--- src/rtl/stall_aware_producer_if.sv ---
// Producer-side bundle: per-lane data/valid/flush toward the pipeline, stall coming back.
interface stall_aware_producer_if #(
  parameter int DATA_W = 32
);
  logic              stall_1;
  logic              stall_2;
  logic [DATA_W-1:0] pipeline1_inputs;
  logic [DATA_W-1:0] pipeline2_inputs;
  logic [1:0]        in_valid;
  logic              flush_1;
  logic              flush_2;
  logic              done;

  modport master (
    input  stall_1, stall_2,
    output pipeline1_inputs, pipeline2_inputs, in_valid, flush_1, flush_2, done
  );

  modport slave (
    output stall_1, stall_2,
    input  pipeline1_inputs, pipeline2_inputs, in_valid, flush_1, flush_2, done
  );
endinterface

--- src/rtl/stall_aware_producer.sv ---
// Dual-lane sequence producer: each lane emits NUM_ITEMS words, holds under stall,
// and inserts a one-cycle flush after every FLUSH_PERIOD-th accepted word.
module stall_aware_producer_lane #(
  parameter int                DATA_W       = 32,
  parameter int                NUM_ITEMS    = 16,
  parameter int                FLUSH_PERIOD = 5,
  parameter logic [DATA_W-1:0] SEQ_BASE     = '0
) (
  input  logic              clk,
  input  logic              rst_n,
  input  logic              i_stall,
  output logic [DATA_W-1:0] o_data,
  output logic              o_valid,
  output logic              o_flush,
  output logic              o_done_nxt
);
  localparam int CNT_W   = $clog2(NUM_ITEMS + 1);
  localparam int FP_SAFE = (FLUSH_PERIOD == 0) ? 1 : FLUSH_PERIOD;

  typedef enum logic [1:0] {S_IDLE, S_SEND, S_FLUSH, S_DONE} state_t;

  state_t            r_state, w_nxt_state;
  logic [CNT_W-1:0]  r_sent, w_nxt_sent, w_sent_inc;
  logic [DATA_W-1:0] r_data, w_nxt_data;
  logic              r_valid, w_nxt_valid;
  logic              r_flush, w_nxt_flush;

  assign w_sent_inc = r_sent + CNT_W'(1);

  always_comb begin
    w_nxt_state = r_state;
    w_nxt_sent  = r_sent;
    w_nxt_data  = r_data;
    w_nxt_valid = r_valid;
    w_nxt_flush = 1'b0;
    case (r_state)
      S_IDLE: begin
        w_nxt_state = S_SEND;
        w_nxt_data  = SEQ_BASE;
        w_nxt_valid = 1'b1;
      end
      S_SEND: begin
        if (!i_stall) begin
          w_nxt_sent = w_sent_inc;
          if (w_sent_inc == CNT_W'(NUM_ITEMS)) begin
            w_nxt_state = S_DONE;
            w_nxt_valid = 1'b0;
          end else if (FLUSH_PERIOD != 0 &&
                       (32'(w_sent_inc) % 32'(FP_SAFE)) == 32'd0) begin
            w_nxt_state = S_FLUSH;
            w_nxt_valid = 1'b0;
            w_nxt_flush = 1'b1;
          end else begin
            w_nxt_data  = SEQ_BASE + DATA_W'(w_sent_inc);
            w_nxt_valid = 1'b1;
          end
        end
      end
      // Stall is deliberately ignored here so the flush pulse is never stretched.
      S_FLUSH: begin
        w_nxt_state = S_SEND;
        w_nxt_data  = SEQ_BASE + DATA_W'(r_sent);
        w_nxt_valid = 1'b1;
      end
      default: begin
        w_nxt_valid = 1'b0;
      end
    endcase
  end

  always_ff @(posedge clk or negedge rst_n) begin
    if (!rst_n) begin
      r_state <= S_IDLE;
      r_sent  <= '0;
      r_data  <= '0;
      r_valid <= 1'b0;
      r_flush <= 1'b0;
    end else begin
      r_state <= w_nxt_state;
      r_sent  <= w_nxt_sent;
      r_data  <= w_nxt_data;
      r_valid <= w_nxt_valid;
      r_flush <= w_nxt_flush;
    end
  end

  assign o_data     = r_data;
  assign o_valid    = r_valid;
  assign o_flush    = r_flush;
  // Next-state view lets the top register done in the same cycle both lanes enter DONE.
  assign o_done_nxt = (w_nxt_state == S_DONE);
endmodule

module stall_aware_producer #(
  parameter int                DATA_W       = 32,
  parameter int                NUM_ITEMS    = 16,
  parameter int                FLUSH_PERIOD = 5,
  parameter logic [DATA_W-1:0] SEQ_BASE_1   = 32'h0000_1000,
  parameter logic [DATA_W-1:0] SEQ_BASE_2   = 32'h0000_2000
) (
  input  logic                   clk,
  input  logic                   reset,
  stall_aware_producer_if.master bus
);
  localparam int NUM_LANES = 2;

  logic [NUM_LANES-1:0]             w_stall, w_valid, w_flush, w_done_nxt;
  logic [NUM_LANES-1:0][DATA_W-1:0] w_data;
  logic                             r_done;

  assign w_stall = {bus.stall_2, bus.stall_1};

  for (genvar g = 0; g < NUM_LANES; g++) begin : g_lane
    localparam logic [DATA_W-1:0] BASE = (g == 0) ? SEQ_BASE_1 : SEQ_BASE_2;
    stall_aware_producer_lane #(
      .DATA_W(DATA_W), .NUM_ITEMS(NUM_ITEMS),
      .FLUSH_PERIOD(FLUSH_PERIOD), .SEQ_BASE(BASE)
    ) u_lane (
      .clk       (clk),
      .rst_n     (reset),
      .i_stall   (w_stall[g]),
      .o_data    (w_data[g]),
      .o_valid   (w_valid[g]),
      .o_flush   (w_flush[g]),
      .o_done_nxt(w_done_nxt[g])
    );
  end

  always_ff @(posedge clk or negedge reset) begin
    if (!reset) r_done <= 1'b0;
    else        r_done <= &w_done_nxt;
  end

  assign bus.pipeline1_inputs = w_data[0];
  assign bus.pipeline2_inputs = w_data[1];
  assign bus.in_valid         = w_valid;
  assign bus.flush_1          = w_flush[0];
  assign bus.flush_2          = w_flush[1];
  assign bus.done             = r_done;
endmodule

--- src/flat_wrapper.sv ---
// flat-port wrapper written by rule: the top's interface ports become plain ports
module stall_aware_producer_flat 
#(
  parameter int                DATA_W       = 32,
  parameter int                NUM_ITEMS    = 16,
  parameter int                FLUSH_PERIOD = 5,
  parameter logic [DATA_W-1:0] SEQ_BASE_1   = 32'h0000_1000,
  parameter logic [DATA_W-1:0] SEQ_BASE_2   = 32'h0000_2000
)
  (clk, reset, bus_stall_1, bus_stall_2, bus_pipeline1_inputs, bus_pipeline2_inputs, bus_in_valid, bus_flush_1, bus_flush_2, bus_done);
  stall_aware_producer_if #(.DATA_W(DATA_W)) bus_i ();
  input  logic clk;
  input  logic reset;
  input wire logic [$bits(bus_i.stall_1)-1:0] bus_stall_1;
  input wire logic [$bits(bus_i.stall_2)-1:0] bus_stall_2;
  output wire logic [$bits(bus_i.pipeline1_inputs)-1:0] bus_pipeline1_inputs;
  output wire logic [$bits(bus_i.pipeline2_inputs)-1:0] bus_pipeline2_inputs;
  output wire logic [$bits(bus_i.in_valid)-1:0] bus_in_valid;
  output wire logic [$bits(bus_i.flush_1)-1:0] bus_flush_1;
  output wire logic [$bits(bus_i.flush_2)-1:0] bus_flush_2;
  output wire logic [$bits(bus_i.done)-1:0] bus_done;
  assign bus_i.stall_1 = bus_stall_1;
  assign bus_i.stall_2 = bus_stall_2;
  assign bus_pipeline1_inputs = bus_i.pipeline1_inputs;
  assign bus_pipeline2_inputs = bus_i.pipeline2_inputs;
  assign bus_in_valid = bus_i.in_valid;
  assign bus_flush_1 = bus_i.flush_1;
  assign bus_flush_2 = bus_i.flush_2;
  assign bus_done = bus_i.done;
  stall_aware_producer #(.DATA_W(DATA_W), .NUM_ITEMS(NUM_ITEMS), .FLUSH_PERIOD(FLUSH_PERIOD), .SEQ_BASE_1(SEQ_BASE_1), .SEQ_BASE_2(SEQ_BASE_2)) u_core (.clk(clk), .reset(reset), .bus(bus_i));
endmodule
--- config.mk ---
export PLATFORM = asap7
export DESIGN_NAME = stall_aware_producer_flat
export DESIGN_NICKNAME = d
export VERILOG_FILES = /design/src/rtl/stall_aware_producer_if.sv /design/src/rtl/stall_aware_producer.sv /design/src/flat_wrapper.sv
export SDC_FILE = /design/constraint.sdc
export NUM_CORES = 1
export LEC_CHECK = 0
export BUFFER_PORTS_ARGS = -buffer_cell BUFx2_ASAP7_75t_R
export CAP_MARGIN = 20
export CORE_ASPECT_RATIO = 0.6
export CORE_MARGIN = 1.2
export CORE_UTILIZATION = 50
export CORNER = BC
export CTS_BUF_LIST = BUFx8_ASAP7_75t_R
export CTS_CLUSTER_SIZE = 25
export DETAILED_ROUTE_END_ITERATION = 6
export MAX_ROUTING_LAYER = M5
export PLACE_DENSITY = 0.78
export SYNTH_ARGS = -nofsm -noshare
export SYNTH_HDL_FRONTEND = slang
export SYNTH_SLANG_ARGS = --single-unit
--- constraint.sdc ---
# times in ps, capacitances in fF
create_clock -name clk -period 465 [get_ports clk]
set_input_delay 0 -clock clk [delete_from_list [all_inputs] [get_ports clk]]
set_output_delay 0 -clock clk [all_outputs]
set_load 2 [all_outputs]
--- asap7_excerpts/config.mk ---
# Excerpt of asap7/config.mk
# A value set with ?= is a default, which the design's own settings replace.
export DONT_USE_CELLS          = *x1p*_ASAP7* *xp*_ASAP7*
export DONT_USE_CELLS          += SDF* ICG*
export MIN_ROUTING_LAYER       ?= M2
export MIN_CLK_ROUTING_LAYER   ?= M4
export MAX_ROUTING_LAYER       ?= M7
--- asap7_excerpts/tech.lef ---
# Excerpt of asap7/lef/asap7_tech_1x_201209.lef
LAYER M2
  TYPE ROUTING ;
  DIRECTION HORIZONTAL ;
  WIDTH 0.018 ;
  PITCH 0.045 0.036 ;
END M2
LAYER M3
  TYPE ROUTING ;
  DIRECTION VERTICAL ;
  PITCH 0.036 ;
  WIDTH 0.018 ;
END M3
LAYER M4
  TYPE ROUTING ;
  DIRECTION HORIZONTAL ;
  PITCH 0.048 ;
  WIDTH 0.024 ;
END M4
LAYER M5
  TYPE ROUTING ;
  DIRECTION VERTICAL ;
  PITCH 0.048 ;
  WIDTH 0.024 ;
END M5
LAYER M6
  TYPE ROUTING ;
  DIRECTION HORIZONTAL ;
  PITCH 0.064 ;
  WIDTH 0.032 ;
END M6
LAYER M7
  TYPE ROUTING ;
  DIRECTION VERTICAL ;
  PITCH 0.064 ;
  WIDTH 0.032 ;
  TYPE ROUTING ;
  DIRECTION VERTICAL ;
END M7
# Excerpt of asap7/lef/asap7sc7p5t_28_R_1x_220121a.lef
SITE asap7sc7p5t
  CLASS CORE ;
  SIZE 0.054 BY 0.270 ;
END asap7sc7p5t
--- asap7_excerpts/setRC.tcl ---
# Excerpt of asap7/setRC.tcl
# kohm/um and fF/um, for estimates until the routed wires are extracted.
set_layer_rc -layer M2 -resistance 4.62311E-02 -capacitance 1.84542E-01
set_layer_rc -layer M3 -resistance 3.63251E-02 -capacitance 1.53955E-01
set_layer_rc -layer M4 -resistance 2.03083E-02 -capacitance 1.89434E-01
set_layer_rc -layer M5 -resistance 1.93005E-02 -capacitance 1.71593E-01
set_layer_rc -layer M6 -resistance 1.18619E-02 -capacitance 1.76146E-01
set_layer_rc -layer M7 -resistance 1.25311E-02 -capacitance 1.47030E-01
set_wire_rc -signal -resistance 3.23151E-02 -capacitance 1.73323E-01
set_wire_rc -clock -resistance 5.13971E-02 -capacitance 1.44549E-01
--- asap7_excerpts/cells.lib ---
/* An excerpt, not the whole library; the values are those that the flow read. Cells: for some kinds
   of gate, the type with the most instances after synthesis of the first run. It also covers part
   of the worst setup path after layout of the first run. Some of that path's arcs have their delay
   table, with only the index points near the path's slews and loads. Further tables are examples,
   with their first few index points only. Units and nominal conditions, the same in each file, are
   given once. Everything else is left out. */
/* asap7/lib/NLDM/asap7sc7p5t_INVBUF_RVT_FF_nldm_220122.lib.gz */
library (asap7sc7p5t_INVBUF_RVT_FF_nldm_211120) {
  delay_model : table_lookup;
  capacitive_load_unit (1,ff);
  leakage_power_unit : "1pW";
  time_unit : "1ps";
  voltage_unit : "1V";
  input_threshold_pct_fall : 50;
  input_threshold_pct_rise : 50;
  nom_temperature : 0;
  nom_voltage : 0.77;
  output_threshold_pct_fall : 50;
  output_threshold_pct_rise : 50;
  slew_lower_threshold_pct_fall : 10;
  slew_lower_threshold_pct_rise : 10;
  slew_upper_threshold_pct_fall : 90;
  slew_upper_threshold_pct_rise : 90;
  operating_conditions (PVT_0P77V_0C) {
    process : 1;
    temperature : 0;
    voltage : 0.77;
  }
  lu_table_template (delay_template_7x7_x1) {
    variable_1 : input_net_transition;
    variable_2 : total_output_net_capacitance;
  }
  power_lut_template (power_template_7x7_x1) {
    variable_1 : input_transition_time;
    variable_2 : total_output_net_capacitance;
  }
  cell (BUFx2_ASAP7_75t_R) {
    area : 0.0729;
    leakage_power () {
      value : 86.9786;
    }
    pin (Y) {
      direction : output;
      function : "A";
      internal_power () {
        related_pin : "A";
        rise_power (power_template_7x7_x1) {
          index_1 ("5, 10");
          index_2 ("1.44, 2.88");
          values ( \
            "0.225307, 0.235589", \
            "0.218563, 0.227516" \
          );
        }
      }
    }
    pin (A) {
      direction : input;
      capacitance : 0.577042;
      rise_capacitance : 0.577042;
      fall_capacitance : 0.576706;
    }
  }
  cell (INVx1_ASAP7_75t_R) {
    area : 0.04374;
    leakage_power () {
      value : 32.6162;
    }
    pin (Y) {
      direction : output;
      function : "!A";
      timing () {
        related_pin : "A";
        timing_sense : negative_unate;
        timing_type : combinational;
        cell_rise (delay_template_7x7_x1) {
          index_1 ("20, 40, 80");
          index_2 ("2.88, 5.76");
          values ( \
            "16.0743, 23.6779", \
            "21.4407, 30.6086", \
            "28.861, 41.2033" \
          );
        }
      }
    }
    pin (A) {
      direction : input;
      capacitance : 0.683716;
      rise_capacitance : 0.683678;
      fall_capacitance : 0.683716;
    }
  }
}
/* asap7/lib/NLDM/asap7sc7p5t_OA_RVT_FF_nldm_211120.lib.gz */
library (asap7sc7p5t_OA_RVT_FF_nldm_211120) {
  lu_table_template (delay_template_7x7_x1) {
    variable_1 : input_net_transition;
    variable_2 : total_output_net_capacitance;
  }
  cell (OA21x2_ASAP7_75t_R) {
    area : 0.10206;
    leakage_power () {
      value : 118.393;
    }
    pin (Y) {
      direction : output;
      function : "(A1 * B) + (A2 * B)";
    }
    pin (A1) {
      direction : input;
      capacitance : 0.618357;
      rise_capacitance : 0.61012;
      fall_capacitance : 0.618357;
    }
    pin (A2) {
      direction : input;
      capacitance : 0.64849;
      rise_capacitance : 0.64849;
      fall_capacitance : 0.648421;
    }
    pin (B) {
      direction : input;
      capacitance : 0.636321;
      rise_capacitance : 0.636321;
      fall_capacitance : 0.629252;
    }
  }
  cell (OA31x2_ASAP7_75t_R) {
    area : 0.2187;
    pin (Y) {
      direction : output;
      function : "(A1 * B1) + (A2 * B1) + (A3 * B1)";
      timing () {
        related_pin : "A2";
        timing_sense : positive_unate;
        timing_type : combinational;
        cell_fall (delay_template_7x7_x1) {
          index_1 ("10, 20, 40");
          index_2 ("11.52, 23.04");
          values ( \
            "32.0364, 45.698", \
            "34.1278, 47.7733", \
            "37.6768, 51.4111" \
          );
        }
      }
    }
    pin (A1) {
      direction : input;
      capacitance : 0.976859;
      rise_capacitance : 0.958731;
      fall_capacitance : 0.976859;
    }
    pin (A2) {
      direction : input;
      capacitance : 0.981166;
      rise_capacitance : 0.965254;
      fall_capacitance : 0.981166;
    }
    pin (A3) {
      direction : input;
      capacitance : 1.15869;
      rise_capacitance : 1.15869;
      fall_capacitance : 1.1571;
    }
    pin (B1) {
      direction : input;
      capacitance : 0.556164;
      rise_capacitance : 0.556164;
      fall_capacitance : 0.54864;
    }
  }
}
/* asap7/lib/NLDM/asap7sc7p5t_SIMPLE_RVT_FF_nldm_211120.lib.gz */
library (asap7sc7p5t_SIMPLE_RVT_FF_nldm_250407) {
  lu_table_template (delay_template_7x7) {
    variable_1 : input_net_transition;
    variable_2 : total_output_net_capacitance;
  }
  cell (NAND2x1_ASAP7_75t_R) {
    area : 0.08748;
    cell_leakage_power : 73.0228;
    leakage_power () {
      value : 73.0228;
    }
    pin (Y) {
      direction : output;
      function : "(!A) + (!B)";
    }
    pin (A) {
      direction : input;
      capacitance : 1.07898;
      rise_capacitance : 1.07898;
      fall_capacitance : 1.04531;
    }
    pin (B) {
      direction : input;
      capacitance : 1.08055;
      rise_capacitance : 1.07894;
      fall_capacitance : 1.08055;
    }
  }
  cell (NOR3x1_ASAP7_75t_R) {
    area : 0.16038;
    pin (Y) {
      direction : output;
      function : "(!A * !B * !C)";
      timing () {
        related_pin : "B";
        timing_sense : negative_unate;
        timing_type : combinational;
        cell_fall (delay_template_7x7) {
          index_1 ("10, 20, 40");
          index_2 ("0.72, 1.44, 2.88, 5.76");
          values ( \
            "9.85096, 11.6699, 15.1826, 22.0241", \
            "12.4117, 14.5672, 18.2707, 25.1415", \
            "15.9457, 18.6904, 23.5015, 31.4062" \
          );
        }
      }
    }
    pin (A) {
      direction : input;
      capacitance : 1.43523;
      rise_capacitance : 1.43523;
      fall_capacitance : 1.43052;
    }
    pin (B) {
      direction : input;
      capacitance : 1.39649;
      rise_capacitance : 1.34722;
      fall_capacitance : 1.39649;
    }
    pin (C) {
      direction : input;
      capacitance : 1.3572;
      rise_capacitance : 1.30257;
      fall_capacitance : 1.3572;
    }
  }
}
/* asap7/lib/NLDM/asap7sc7p5t_SEQ_RVT_FF_nldm_220123.lib */
library (asap7sc7p5t_SEQ_RVT_FF_nldm_220123) {
  lu_table_template (delay_template_7x7) {
    variable_1 : input_net_transition;
    variable_2 : total_output_net_capacitance;
  }
  power_lut_template (passive_power_template_7x1) {
    variable_1 : input_transition_time;
  }
  cell (DFFASRHQNx1_ASAP7_75t_R) {
    area : 0.37908;
    leakage_power () {
      value : 190.671;
    }
    pin (QN) {
      direction : output;
      function : "IQN";
      timing () {
        related_pin : "CLK";
        timing_sense : non_unate;
        timing_type : rising_edge;
        cell_fall (delay_template_7x7) {
          index_1 ("10, 20");
          index_2 ("2.88, 5.76, 11.52");
          values ( \
            "48.2945, 57.9249, 73.4601", \
            "51.0991, 60.73, 76.2625" \
          );
        }
      }
    }
    pin (CLK) {
      direction : input;
      capacitance : 0.503152;
      rise_capacitance : 0.503152;
      fall_capacitance : 0.502958;
      internal_power () {
        when : "(!D * !RESETN * !SETN * !QN)";
        rise_power (passive_power_template_7x1) {
          index_1 ("5, 10");
          values ( \
            "0.3345, 0.32966" \
          );
        }
      }
    }
    pin (D) {
      direction : input;
      capacitance : 0.623429;
      rise_capacitance : 0.623429;
      fall_capacitance : 0.620511;
    }
    pin (RESETN) {
      direction : input;
      capacitance : 0.802909;
      rise_capacitance : 0.802909;
      fall_capacitance : 0.800303;
    }
    pin (SETN) {
      direction : input;
      capacitance : 1.16446;
      rise_capacitance : 1.16211;
      fall_capacitance : 1.16446;
    }
    ff (IQN,IQNN) {
      clear : "!SETN";
      clocked_on : "CLK";
      next_state : "!D";
      preset : "!RESETN";
    }
  }
}
Use of the excerpt's cells after synthesis of the first run
Cells by type: BUFx2 (count 56, area of all instances 4.082 um^2); INVx1 (count 35, area of all instances 1.531 um^2); DFFASRHQNx1 (count 31, area of all instances 11.751 um^2); NAND2x1 (count 20, area of all instances 1.750 um^2); OA21x2 (count 15, area of all instances 1.531 um^2); OA31x2 (count 2, area of all instances 0.437 um^2); NOR3x1 (count 1, area of all instances 0.160 um^2); other types (28) (count 89, area of all instances 9.623 um^2); total (count 249, area of all instances 30.866 um^2).

Slew, load and delay along the final worst setup path of the first run
Loads are pin plus wire capacitance. Wire resistance can move a delay away from a plain table lookup.

Kind: reg-to-reg. Clock arrival at the launching flip-flop: 35.4 ps.

Arcs: DFFASRHQNx1 (pins CLK to QN, edges rise to fall, wire delay to the input 0.0 ps, input slew 10.7 ps, output load 9.68 fF, cell delay 67.9 ps); INVx1 (pins A to Y, edges fall to rise, wire delay to the input 1.6 ps, input slew 63.0 ps, output load 3.43 fF, cell delay 27.7 ps); OA211x2 (pins A1 to Y, edges rise to rise, wire delay to the input 0.1 ps, input slew 35.3 ps, output load 2.15 fF, cell delay 28.3 ps); NOR3x1 (pins B to Y, edges rise to fall, wire delay to the input 0.2 ps, input slew 12.9 ps, output load 1.92 fF, cell delay 13.6 ps); OA31x2 (pins A2 to Y, edges fall to fall, wire delay to the input 0.2 ps, input slew 24.4 ps, output load 12.02 fF, cell delay 34.8 ps); AO21x1 (pins B to Y, edges fall to fall, wire delay to the input 0.3 ps, input slew 37.1 ps, output load 1.27 fF, cell delay 22.6 ps); NAND2x1 (pins B to Y, edges fall to rise, wire delay to the input 0.2 ps, input slew 10.5 ps, output load 0.67 fF, cell delay 7.8 ps).

Arrival time: 240.8 ps. Required time: 486.1 ps. Slack: 245.3 ps.

==> results of run 1 <==
-- flip-flops by register name, summed over array words and instances (netlist names) --
signal	cells
u_core.g_lane.u_lane.r_state	4
u_core.g_lane.u_lane.o_data	12
u_core.g_lane.u_lane.o_valid	2
u_core.g_lane.u_lane.r_sent	10
u_core.g_lane.u_lane.o_flush	2
u_core.bus.done	1
-- area by class of cell --
| type | count | area share |
|---|---|---|
| flip-flops and latches | 31 | 0.347 |
| tie cells | 83 | 0.107 |
| clock buffers | 7 | 0.0361 |
| multi-input cells | 118 | 0.373 |
| clock inverters | 1 | 0.00129 |
| inverters | 35 | 0.0452 |
| well taps | 42 | 0.0361 |
| repair buffers | 25 | 0.0538 |
-- routing by layer --
| metal | wire, um | track usage | vias to the layer above |
|---|---|---|---|
| M7 | 0 | - | - |
| M6 | 0 | - | 0 |
| M5 | 25 | 0.0242 | 0 |
| M4 | 49 | 0.0251 | 26 |
| M3 | 182 | 0.0923 | 135 |
| M2 | 253 | 0.156 | 997 |
| M1 | - | - | 747 |
-- metrics by stage --
stage               instances  hold slack (ps)
floorplan                 330            -16.9
detailed placement        329             20.1
finish                    342            0.281
CTS                       342             4.89
global route              342             6.43
global placement          329             20.1
-- placed cells by master (no fill, tap or decap), drive strengths merged --
cell type | synthesis | final
AND2 | 2 | 2
AND3 | 3 | 3
AND4 | 3 | 3
AND5 | 2 | 2
AO21 | 9 | 9
AO22 | 1 | 1
AO32 | 1 | 1
AOI21 | 2 | 2
BUF | 63 | 32
DFFASRHQN | 31 | 31
INV | 35 | 36
NAND2 | 20 | 20
NOR2 | 9 | 9
NOR3 | 1 | 1
OA21 | 15 | 15
OA211 | 2 | 2
OA22 | 2 | 2
OA31 | 2 | 2
OAI21 | 9 | 9
OR2 | 9 | 9
OR3 | 14 | 14
OR4 | 1 | 1
TIEHI | 1 | 31
TIELO | 1 | 52
XNOR2 | 10 | 10
XOR2 | 1 | 1
-- cells by family after synthesis --
group / after synthesis / synth area share
other: 2 / 0.00283
AO/OA/AOI/OAI: 43 / 0.156
XOR/XNOR: 11 / 0.0572
buffers and inverters: 98 / 0.206
flip-flops: 31 / 0.381
AND/OR/NAND/NOR: 64 / 0.197
-- worst reg2reg max path, stage delays in order, from the launching register on --
cell and delay, ps:
DFFASRHQNx1 68, INVx1 29, OA211x2 28, NOR3x1 14, OA31x2 35, AO21x1 23
NAND2x1 8
-- worst min-delay path by stage --
stage | from | end | cells after the start
after floorplan | reset | u_core.bus.done$_DFF_PN0_ | 0
after global placement | reset | u_core.g_lane[1].u_lane.r_sent[1]$_DFFE_PN0P_ | 1
after detailed placement | reset | u_core.g_lane[1].u_lane.r_sent[1]$_DFFE_PN0P_ | 1
after CTS | reset | u_core.g_lane[1].u_lane.r_sent[1]$_DFFE_PN0P_ | 3
after global routing | reset | u_core.g_lane[1].u_lane.r_sent[4]$_DFFE_PN0P_ | 3
final | reset | u_core.g_lane[1].u_lane.r_sent[1]$_DFFE_PN0P_ | 3
-- report_power, final --
| part | internal [uW] | switching (uW) |
|---|---|---|
| combinational | 173 | 155 |
| clock | 68.2 | 35.2 |
| sequential | 160 | 62.9 |
==> reports/qor.yml, run 1 <==
logic_synthesis:
  synthArstFlopShare: 1.00
  syn_avg_cell_area_um2: 0.124
  synth_common_cells: "BUFx2 (56), INVx1 (35), DFFASRHQNx1 (31)"
  yosysMostFrequentCell: "BUFx2"
  yosysSeqAreaShare: 0.381
  yosysTopAreaCellShare: 0.381
  synth_ff_type: "DFFASRHQNx1"
  yosysTopAreaCell: "DFFASRHQNx1"
  synth_area_leaders: "DFFASRHQNx1 (38%), BUFx2 (13%), NAND2x1 (5.7%)"
  synth_cell_types: 35
  syn_inst: 249
  synth_seq_cells: 31
  netlist_area_um2: 30.9
  ys_warn_count: 1
outcome:
  status: "complete, no violations"
cts:
  htreeDepth: 2
  clk_pin_slew_ps: 11
  cts_tree: "built"
  cts_root_buf: "BUFx8"
  cts.repair.resized: 0
  insertion_delay_ps: 35
  cts_buffer_depth: 2
  cts_setup_buffers: 0
  numCtsBuffers: 5
  cts.sinks: 31
  cts_hold_buffers: 5
drt:
  routedWlPerCell_um: 1.49
  wl_um: 511
  num_vias: 1905
  first_pass_iters: 3
  drt_iter0_drc: 55
  drc: 0
  via_per_inst: 5.57
  drtAntennaViolNets: 0
sta:
  min_period_over_period: 0.472
  fin_skew_ps: 1.64
  rsz0062_at_grt: "false"
  finalCriticalPeriod_ps: 220
  maxSlewViolCount: 0
  setup_viol: 0
  worst_slew_pin_slew_ps: 102
  max_slew_margin: 0.682
  fin_ws_ps: 245
  hold_violations: 0
  setup_tns_ps: 0
  fmax_mhz: 4550
placed_design:
  hpwlAfterDp_um: 407
  dpl_cell_area_um2: 32.3
  place_congestion: 0.677
  dp_slack_ps: 249
  io_buffers: 20
setup_path:
  cp-startpoint: "u_core.g_lane[1].u_lane.r_sent[0]$_DFFE_PN0P_"
  r2r_start: "u_core.g_lane[1].u_lane.r_sent[0]$_DFFE_PN0P_"
  cp.arrival_ps: 241
  r2r_slack_ps: 245
  cp_cell_sequence: "INVx1 > OA211x2 > NOR3x1 > OA31x2 > AO21x1 > NAND2x1"
  required_ps: 486
  start_kind: "register"
  reg2reg_to: "u_core.g_lane[1].u_lane.o_data[0]$_DFFE_PN0P_"
  crit_family: "compound AO/OA/AOI/OAI gates"
  critPathKind: "reg -> reg"
  critPathBufInv: 1
  r2r_cells: 6
  critPathMaxFanout: 12
  slowest_delay_ps: 68
  endpoint: "u_core.g_lane[1].u_lane.o_data[0]$_DFFE_PN0P_"
  slowest_stage: "DFFASRHQNx1"
  crit_path_end_kind: "register"
  cp.depth: 6
power:
  power_uw: 654
  cellLeakagePower_uw: 0.0169
  power_density_nw_per_um2: 19300
  ir_drop_mv: 6.33
floorplan:
  die_h_um: 8.49
  coreArea_um2: 57.3
  die_w_um: 12.5
  io_pins: 73
  row_count: 21
  start_util: 0.539
  die_area_um2: 106
finish:
  multi_input_area_um2: 12.7
  postLayoutCoreUtil: 0.592
  fill_cells: 330
  layout.nets: 303
  antenna_cells: 0
  fin_area_um2: 33.9
  seqCellArea_um2: 11.8
  syn2layout_area_growth_pct: 9.78
  drive_above_1_share: 0.273
global_route:
  grt_use_total: 0.0786
  grt_pass1_vias: 1742
  grt_max_degree: 32
  grt_pass1_wl_um: 823
  overflow: 0
flow_run:
  maxCapViolations: 0
min_path:
  min_path_type: "in -> async"
(Power assumes the default switching activity.)
==> inputs of run 2 (changes only) <==
==> constraint.sdc (replaced) <==
# times in ps, capacitances in fF
create_clock -name clk -period 216 [get_ports clk]
set_input_delay 0 -clock clk [delete_from_list [all_inputs] [get_ports clk]]
set_output_delay 0 -clock clk [all_outputs]
set_load 2 [all_outputs]
==> run 2 against run 1 <==
Against the previous run: combinational power rose by 150%; global-route usage is 0.61 points higher; critical endpoint is now u_core.g_lane[0].u_lane.o_data[3]$_DFFE_PN0P_; clock-buffer cell count decreased by 1; final area up 2.9%.
==> reports/qor.yml, run 2 (synthesized netlist as in run 1, its figures left out) <==
outcome:
  status: "complete, no violations"
finish:
  fill_cells: 305
  antenna_cells: 0
  seqCellArea_um2: 11.8
  layout_commonest_cell: "TIELOx1"
  mostFrequentLayoutCells: "TIELOx1 (52), INVx1 (35), DFFASRHQNx1 (31), TIEHIx1 (31), BUFx2 (25)"
  multi_input_area_um2: 12.7
  largest_reg_flops: 12
  drive_above_1_share: 0.302
  layout.nets: 314
  syn2layout_area_growth_pct: 13.0
  postLayoutCoreUtil: 0.609
setup_path:
  critPathMaxFanout: 11
  start_kind: "register"
  cp.arrival_ps: 225
  critPathKind: "reg -> reg"
  crit_path_end_kind: "register"
  r2r_start: "u_core.g_lane[0].u_lane.r_sent[2]$_DFFE_PN0P_"
  reg2reg_to: "u_core.g_lane[0].u_lane.o_data[3]$_DFFE_PN0P_"
  required_ps: 238
  r2r_slack_ps: 13
  r2r_cells: 5
cts:
  cts_buffer_depth: 2
  cts.sinks: 31
  clk_pin_slew_ps: 11
  cts_root_buf: "BUFx8"
  insertion_delay_ps: 35
  cts_tree: "built"
  htreeDepth: 2
  cts_setup_buffers: 0
  numCtsBuffers: 5
drt:
  wl_um: 538
  drtAntennaViolNets: 0
  drc: 0
  wl_m2_um: 262
  num_vias: 1997
  routedWlPerCell_um: 1.52
  drt_iter0_drc: 37
  first_pass_iters: 3
  wl_m3_um: 198
  via_per_inst: 5.66
  dr_wl_m4_um: 52
floorplan:
  die_h_um: 8.49
  die_w_um: 12.5
  start_util: 0.539
  row_count: 21
  coreArea_um2: 57.3
  die_area_um2: 106
  io_pins: 73
sta:
  worst_slew_pin_slew_ps: 103
  hold_violations: 0
  maxSlewViolCount: 0
  max_slew_margin: 0.677
  rsz0062_at_grt: "false"
  fin_skew_ps: 1.43
  fin_ws_ps: 13.3
  setup_tns_ps: 0
  min_period_over_period: 0.938
  fmax_mhz: 4930
  finalCriticalPeriod_ps: 203
  setup_viol: 0
global_route:
  grt_pass1_wl_um: 884
  grtUsagem4: 0.0204
  grt_util_m3: 0.0984
  overflow: 0
  grt_max_degree: 32
  grt.m2_usage: 0.174
  grt_use_total: 0.0848
  grt_busiest_layer: "M2"
  grt_pass1_vias: 1856
power:
  power_density_nw_per_um2: 42000
  cellLeakagePower_uw: 0.0177
  ir_drop_mv: 14.0
placed_design:
  place_congestion: 0.639
  hpwlAfterDp_um: 440
  dp_slack_ps: 15.6
  io_buffers: 20
flow_run:
  maxCapViolations: 0
min_path:
  min_path_type: "in -> async"
==> run 2: cell type report <==
cell class / count / area share
clock buffer: 6 / 0.0301
tap: 42 / 0.0351
clock inverter: 2 / 0.00376
tie: 83 / 0.104
inverter: 35 / 0.0439
sequential: 31 / 0.337
multi-input combinational: 118 / 0.363
timing repair buffer: 36 / 0.0832
==> run 2: worst max path at each step <==
stage | from | to | slack [ps] | cells past startpoint
2_1_floorplan | u_core.g_lane[0].u_lane.r_sent[4]$_DFFE_PN0P_ | u_core.g_lane[0].u_lane.o_data[1]$_DFFE_PN0P_ | 17 | 7
3_3_place_gp | u_core.g_lane[0].u_lane.r_sent[2]$_DFFE_PN0P_ | u_core.g_lane[0].u_lane.o_data[3]$_DFFE_PN0P_ | 15 | 5
3_5_place_dp | u_core.g_lane[0].u_lane.r_sent[2]$_DFFE_PN0P_ | u_core.g_lane[0].u_lane.o_data[1]$_DFFE_PN0P_ | 16 | 5
4_1_cts | u_core.g_lane[0].u_lane.r_sent[2]$_DFFE_PN0P_ | u_core.g_lane[0].u_lane.o_data[1]$_DFFE_PN0P_ | 13 | 5
5_1_grt | u_core.g_lane[0].u_lane.r_sent[2]$_DFFE_PN0P_ | u_core.g_lane[0].u_lane.o_data[0]$_DFFE_PN0P_ | 7 | 6
6_report | u_core.g_lane[0].u_lane.r_sent[2]$_DFFE_PN0P_ | u_core.g_lane[0].u_lane.o_data[3]$_DFFE_PN0P_ | 13 | 5
==> run 2: power by group <==
part / internal [uW] / switching (uW)
combinational: 425 / 389
clock: 129 / 80.6
sequential: 343 / 95.9
total: 897 / 566
==> run 2: worst max-delay path, cell delays in order (launching register included) <==
cell and delay (ps):
DFFASRHQNx1 52, INVx1 22, AND5x1 32, OR3x2 18
OA31x2 39, OA21x2 23
==> run 2: metrics by stage <==
| step | instances | hold WS, ps | total power (uW) | area [um^2] |
|---|---|---|---|---|
| 2_1_floorplan | 330 | -16.9 | 1150 | 34.4 |
| 3_3_place_gp | 340 | 19.4 | 1240 | 33.3 |
| 3_5_place_dp | 340 | 19.5 | 1250 | 33.3 |
| 4_1_cts | 353 | 3.50 | 1470 | 34.9 |
| 5_1_grt | 353 | 4.28 | 1520 | 34.9 |
| 6_report | 353 | 0.577 | 1460 | 34.9 |
==> run 2: repair_timing <==
action / 4_1_cts / 5_1_grt
resized for setup: 0 / 0
hold buffers: 5 / 0
hold endpoints to repair: 34 / 0
==> run 2: metal layers <==
layer,part of all wire,vias up
M1,-,769
M2,0.49,1043
M3,0.37,160
M4,0.097,25
M5,0.046,0
M6,0,0
M7,0,-
==> inputs of run 3 (changes only) <==
--- a/config.mk
+++ b/config.mk
@@ -15,7 +15,9 @@
 export CTS_CLUSTER_SIZE = 25
 export DETAILED_ROUTE_END_ITERATION = 6
 export MAX_ROUTING_LAYER = M5
-export PLACE_DENSITY = 0.78
+export PLACE_DENSITY = 0.77
 export SYNTH_ARGS = -nofsm -noshare
 export SYNTH_HDL_FRONTEND = slang
+export SYNTH_HIERARCHICAL = 1
+export SYNTH_MINIMUM_KEEP_SIZE = 0
 export SYNTH_SLANG_ARGS = --single-unit
==> run 3 against run 2 <==
Against the previous run: clock skew barely moved; die area rose by 7.8%; largest cell class unchanged; combinational power rose by 31%.
==> reports/qor.yml, run 3 <==
outcome:
  status: "complete, no violations"
finish:
  layout_commonest_cell: "TIELOx1"
  syn2layout_area_growth_pct: 10.8
  largest_reg_flops: 12
  mostFrequentLayoutCells: "TIELOx1 (52), INVx1 (35), DFFASRHQNx1 (31), TIEHIx1 (31), BUFx2 (24)"
  antenna_cells: 0
  layout.nets: 327
  postLayoutCoreUtil: 0.573
  fin_area_um2: 37.7
  drive_above_1_share: 0.336
cts:
  cts_tree: "built"
  htreeDepth: 2
  insertion_delay_ps: 35
  clk_pin_slew_ps: 11
  cts_buffer_depth: 2
  numCtsBuffers: 5
  cts.sinks: 31
  cts_root_buf: "BUFx8"
flow_run:
  maxCapViolations: 0
placed_design:
  hpwlAfterDp_um: 502
  dpl_cell_area_um2: 36.0
  io_buffers: 20
  place_congestion: 0.617
sta:
  finalCriticalPeriod_ps: 210
  max_slew_margin: 0.690
  hold_slack_ps: 4.26
  fin_skew_ps: 1.44
  min_period_over_period: 0.971
  rsz0062_at_grt: "false"
  fmax_mhz: 4770
  setup_tns_ps: 0
  worst_slew_pin_slew_ps: 99.3
  maxSlewViolCount: 0
  hold_violations: 0
  setup_viol: 0
floorplan:
  coreArea_um2: 65.7
  start_util: 0.518
  row_count: 23
  die_w_um: 13.1
  die_area_um2: 115
  die_h_um: 8.79
  io_pins: 73
logic_synthesis:
  syn_inst: 264
  synth_area_leaders: "DFFASRHQNx1 (35%), BUFx2 (11%), AOI21x1 (4.8%)"
  ys_warn_count: 35
  synth_common_cells: "BUFx2 (52), INVx1 (35), DFFASRHQNx1 (31)"
  yosysSeqAreaShare: 0.345
  netlist_area_um2: 34.0
  yosysTopAreaCell: "DFFASRHQNx1"
  synth_seq_cells: 31
  synthArstFlopShare: 1.00
  yosysMostFrequentCell: "BUFx2"
  synthAdderAreaFrac: 0
  synth-compound-area-share: 0.201
  synthSimpleGateAreaFrac: 0.191
  synth_xor_area_frac: 0.0471
  synth_comb_area_leader: "buffers and inverters"
  syn_avg_cell_area_um2: 0.129
  yosysTopAreaCellShare: 0.345
  synth_ff_type: "DFFASRHQNx1"
  synth_cell_types: 30
global_route:
  grt_pass1_vias: 2156
  grt_pass1_wl_mm: 1.00
  grt_use_total: 0.0879
  grt_max_degree: 32
  overflow: 0
setup_path:
  required_ps: 238
  r2r_slack_ps: 6
  critPathMaxFanout: 9
  critPathKind: "reg -> reg"
  r2r_start: "u_core/g_lane[0].u_lane/r_sent[3]$_DFFE_PN0P_"
  r2r_cells: 6
  crit_path_end_kind: "register"
  reg2reg_to: "u_core/bus.done$_DFF_PN0_"
  cp.arrival_ps: 232
  start_kind: "register"
power:
  cellLeakagePower_uw: 0.0193
  power_density_nw_per_um2: 46900
  ir_drop_mv: 22.4
drt:
  num_vias: 2234
  drtAntennaViolNets: 0
  drt_iter0_drc: 30
  wl_um: 621
  routedWlPerCell_um: 1.68
  via_per_inst: 6.04
  drc: 0
  first_pass_iters: 3
min_path:
  min_path_type: "in -> async"
-- run 3: cell count changes after synthesis, moves of 6 or more --
cell     previous run  this run
AOI21x1             2        14
OA211x2             2        12
OA21x2             15         4
NOR2x1              8         2
AND2x2              2         8
NAND2x1            20        10
AO21x1              8         2
-- run 3: layout make-up --
type | instances | area, um^2
clock buffer | 6 | 1.05
clock inverter | 2 | 0.131
fill | 346 | 28.0
inverter | 35 | 1.53
multi-input combinational | 125 | 14.9
sequential | 31 | 11.8
tap | 46 | 1.34
tie | 83 | 3.63
timing repair buffer | 42 | 3.32
-- run 3: per-layer routing --
metal	track usage	vias up	wire length [um]
M5	0.0267	0	30
M6	-	0	0
M2	0.174	1216	278
M7	-	-	0
M3	0.112	153	247
M1	-	834	-
M4	0.0209	31	65
-- run 3: cells by family (layout without fill, tap and decap cells) --
kind of cell	count (synthesis)	count (layout)
and+or+nand+nor	61	61
other	5	83
buffers and inverters	103	85
DFF	31	31
xor gates and xnor gates	10	10
AOI/OAI and AO/OA	54	54
-- run 3: how the worst max path moves through the flow --
stage,startpoint,endpoint,slack [ps],depth (start not counted)
finish,u_core/g_lane[0].u_lane/r_sent[3]$_DFFE_PN0P_,u_core/bus.done$_DFF_PN0_,6,6
global route,u_core/g_lane[0].u_lane/r_sent[3]$_DFFE_PN0P_,u_core/bus.done$_DFF_PN0_,1,6
CTS,u_core/g_lane[1].u_lane/r_sent[3]$_DFFE_PN0P_,u_core/bus.done$_DFF_PN0_,5,6
detailed placement,u_core/g_lane[1].u_lane/r_sent[3]$_DFFE_PN0P_,u_core/bus.done$_DFF_PN0_,7,6
global placement,u_core/g_lane[1].u_lane/r_sent[3]$_DFFE_PN0P_,u_core/bus.done$_DFF_PN0_,12,6
floorplan,u_core/g_lane[0].u_lane/r_sent[0]$_DFFE_PN0P_,u_core/bus.done$_DFF_PN0_,10,8
-- run 3: critical path, cell delays in order, from the launching register on --
cell,delay [ps]
DFFASRHQNx1,62
OR4x1,37
OA31x2,30
NAND3x1,16
OA211x2,23
AND2x4,15
AND2x4,12
-- run 3: power breakdown --
group | switching [uW] | internal, uW
Sequential | 116 | 370
Combinational | 525 | 543
Clock | 83.9 | 129
Total | 724 | 1040
-- run 3: what timing repair did --
item,in CTS,in global routing
endpoints found under the hold margin,35,0
endpoints found under the setup margin,0,1
setup buffers,0,3
gates resized for setup,0,0
hold buffers,4,0
-- run 3: metrics by stage --
step / setup WS, ps / total power (uW) / cells
floorplan: 9.73 / 1450 / 342
global placement: 11.6 / 1530 / 355
detailed placement: 6.91 / 1540 / 355
CTS: 4.65 / 1760 / 367
global route: 1.48 / 1840 / 370
finish: 6.27 / 1770 / 370
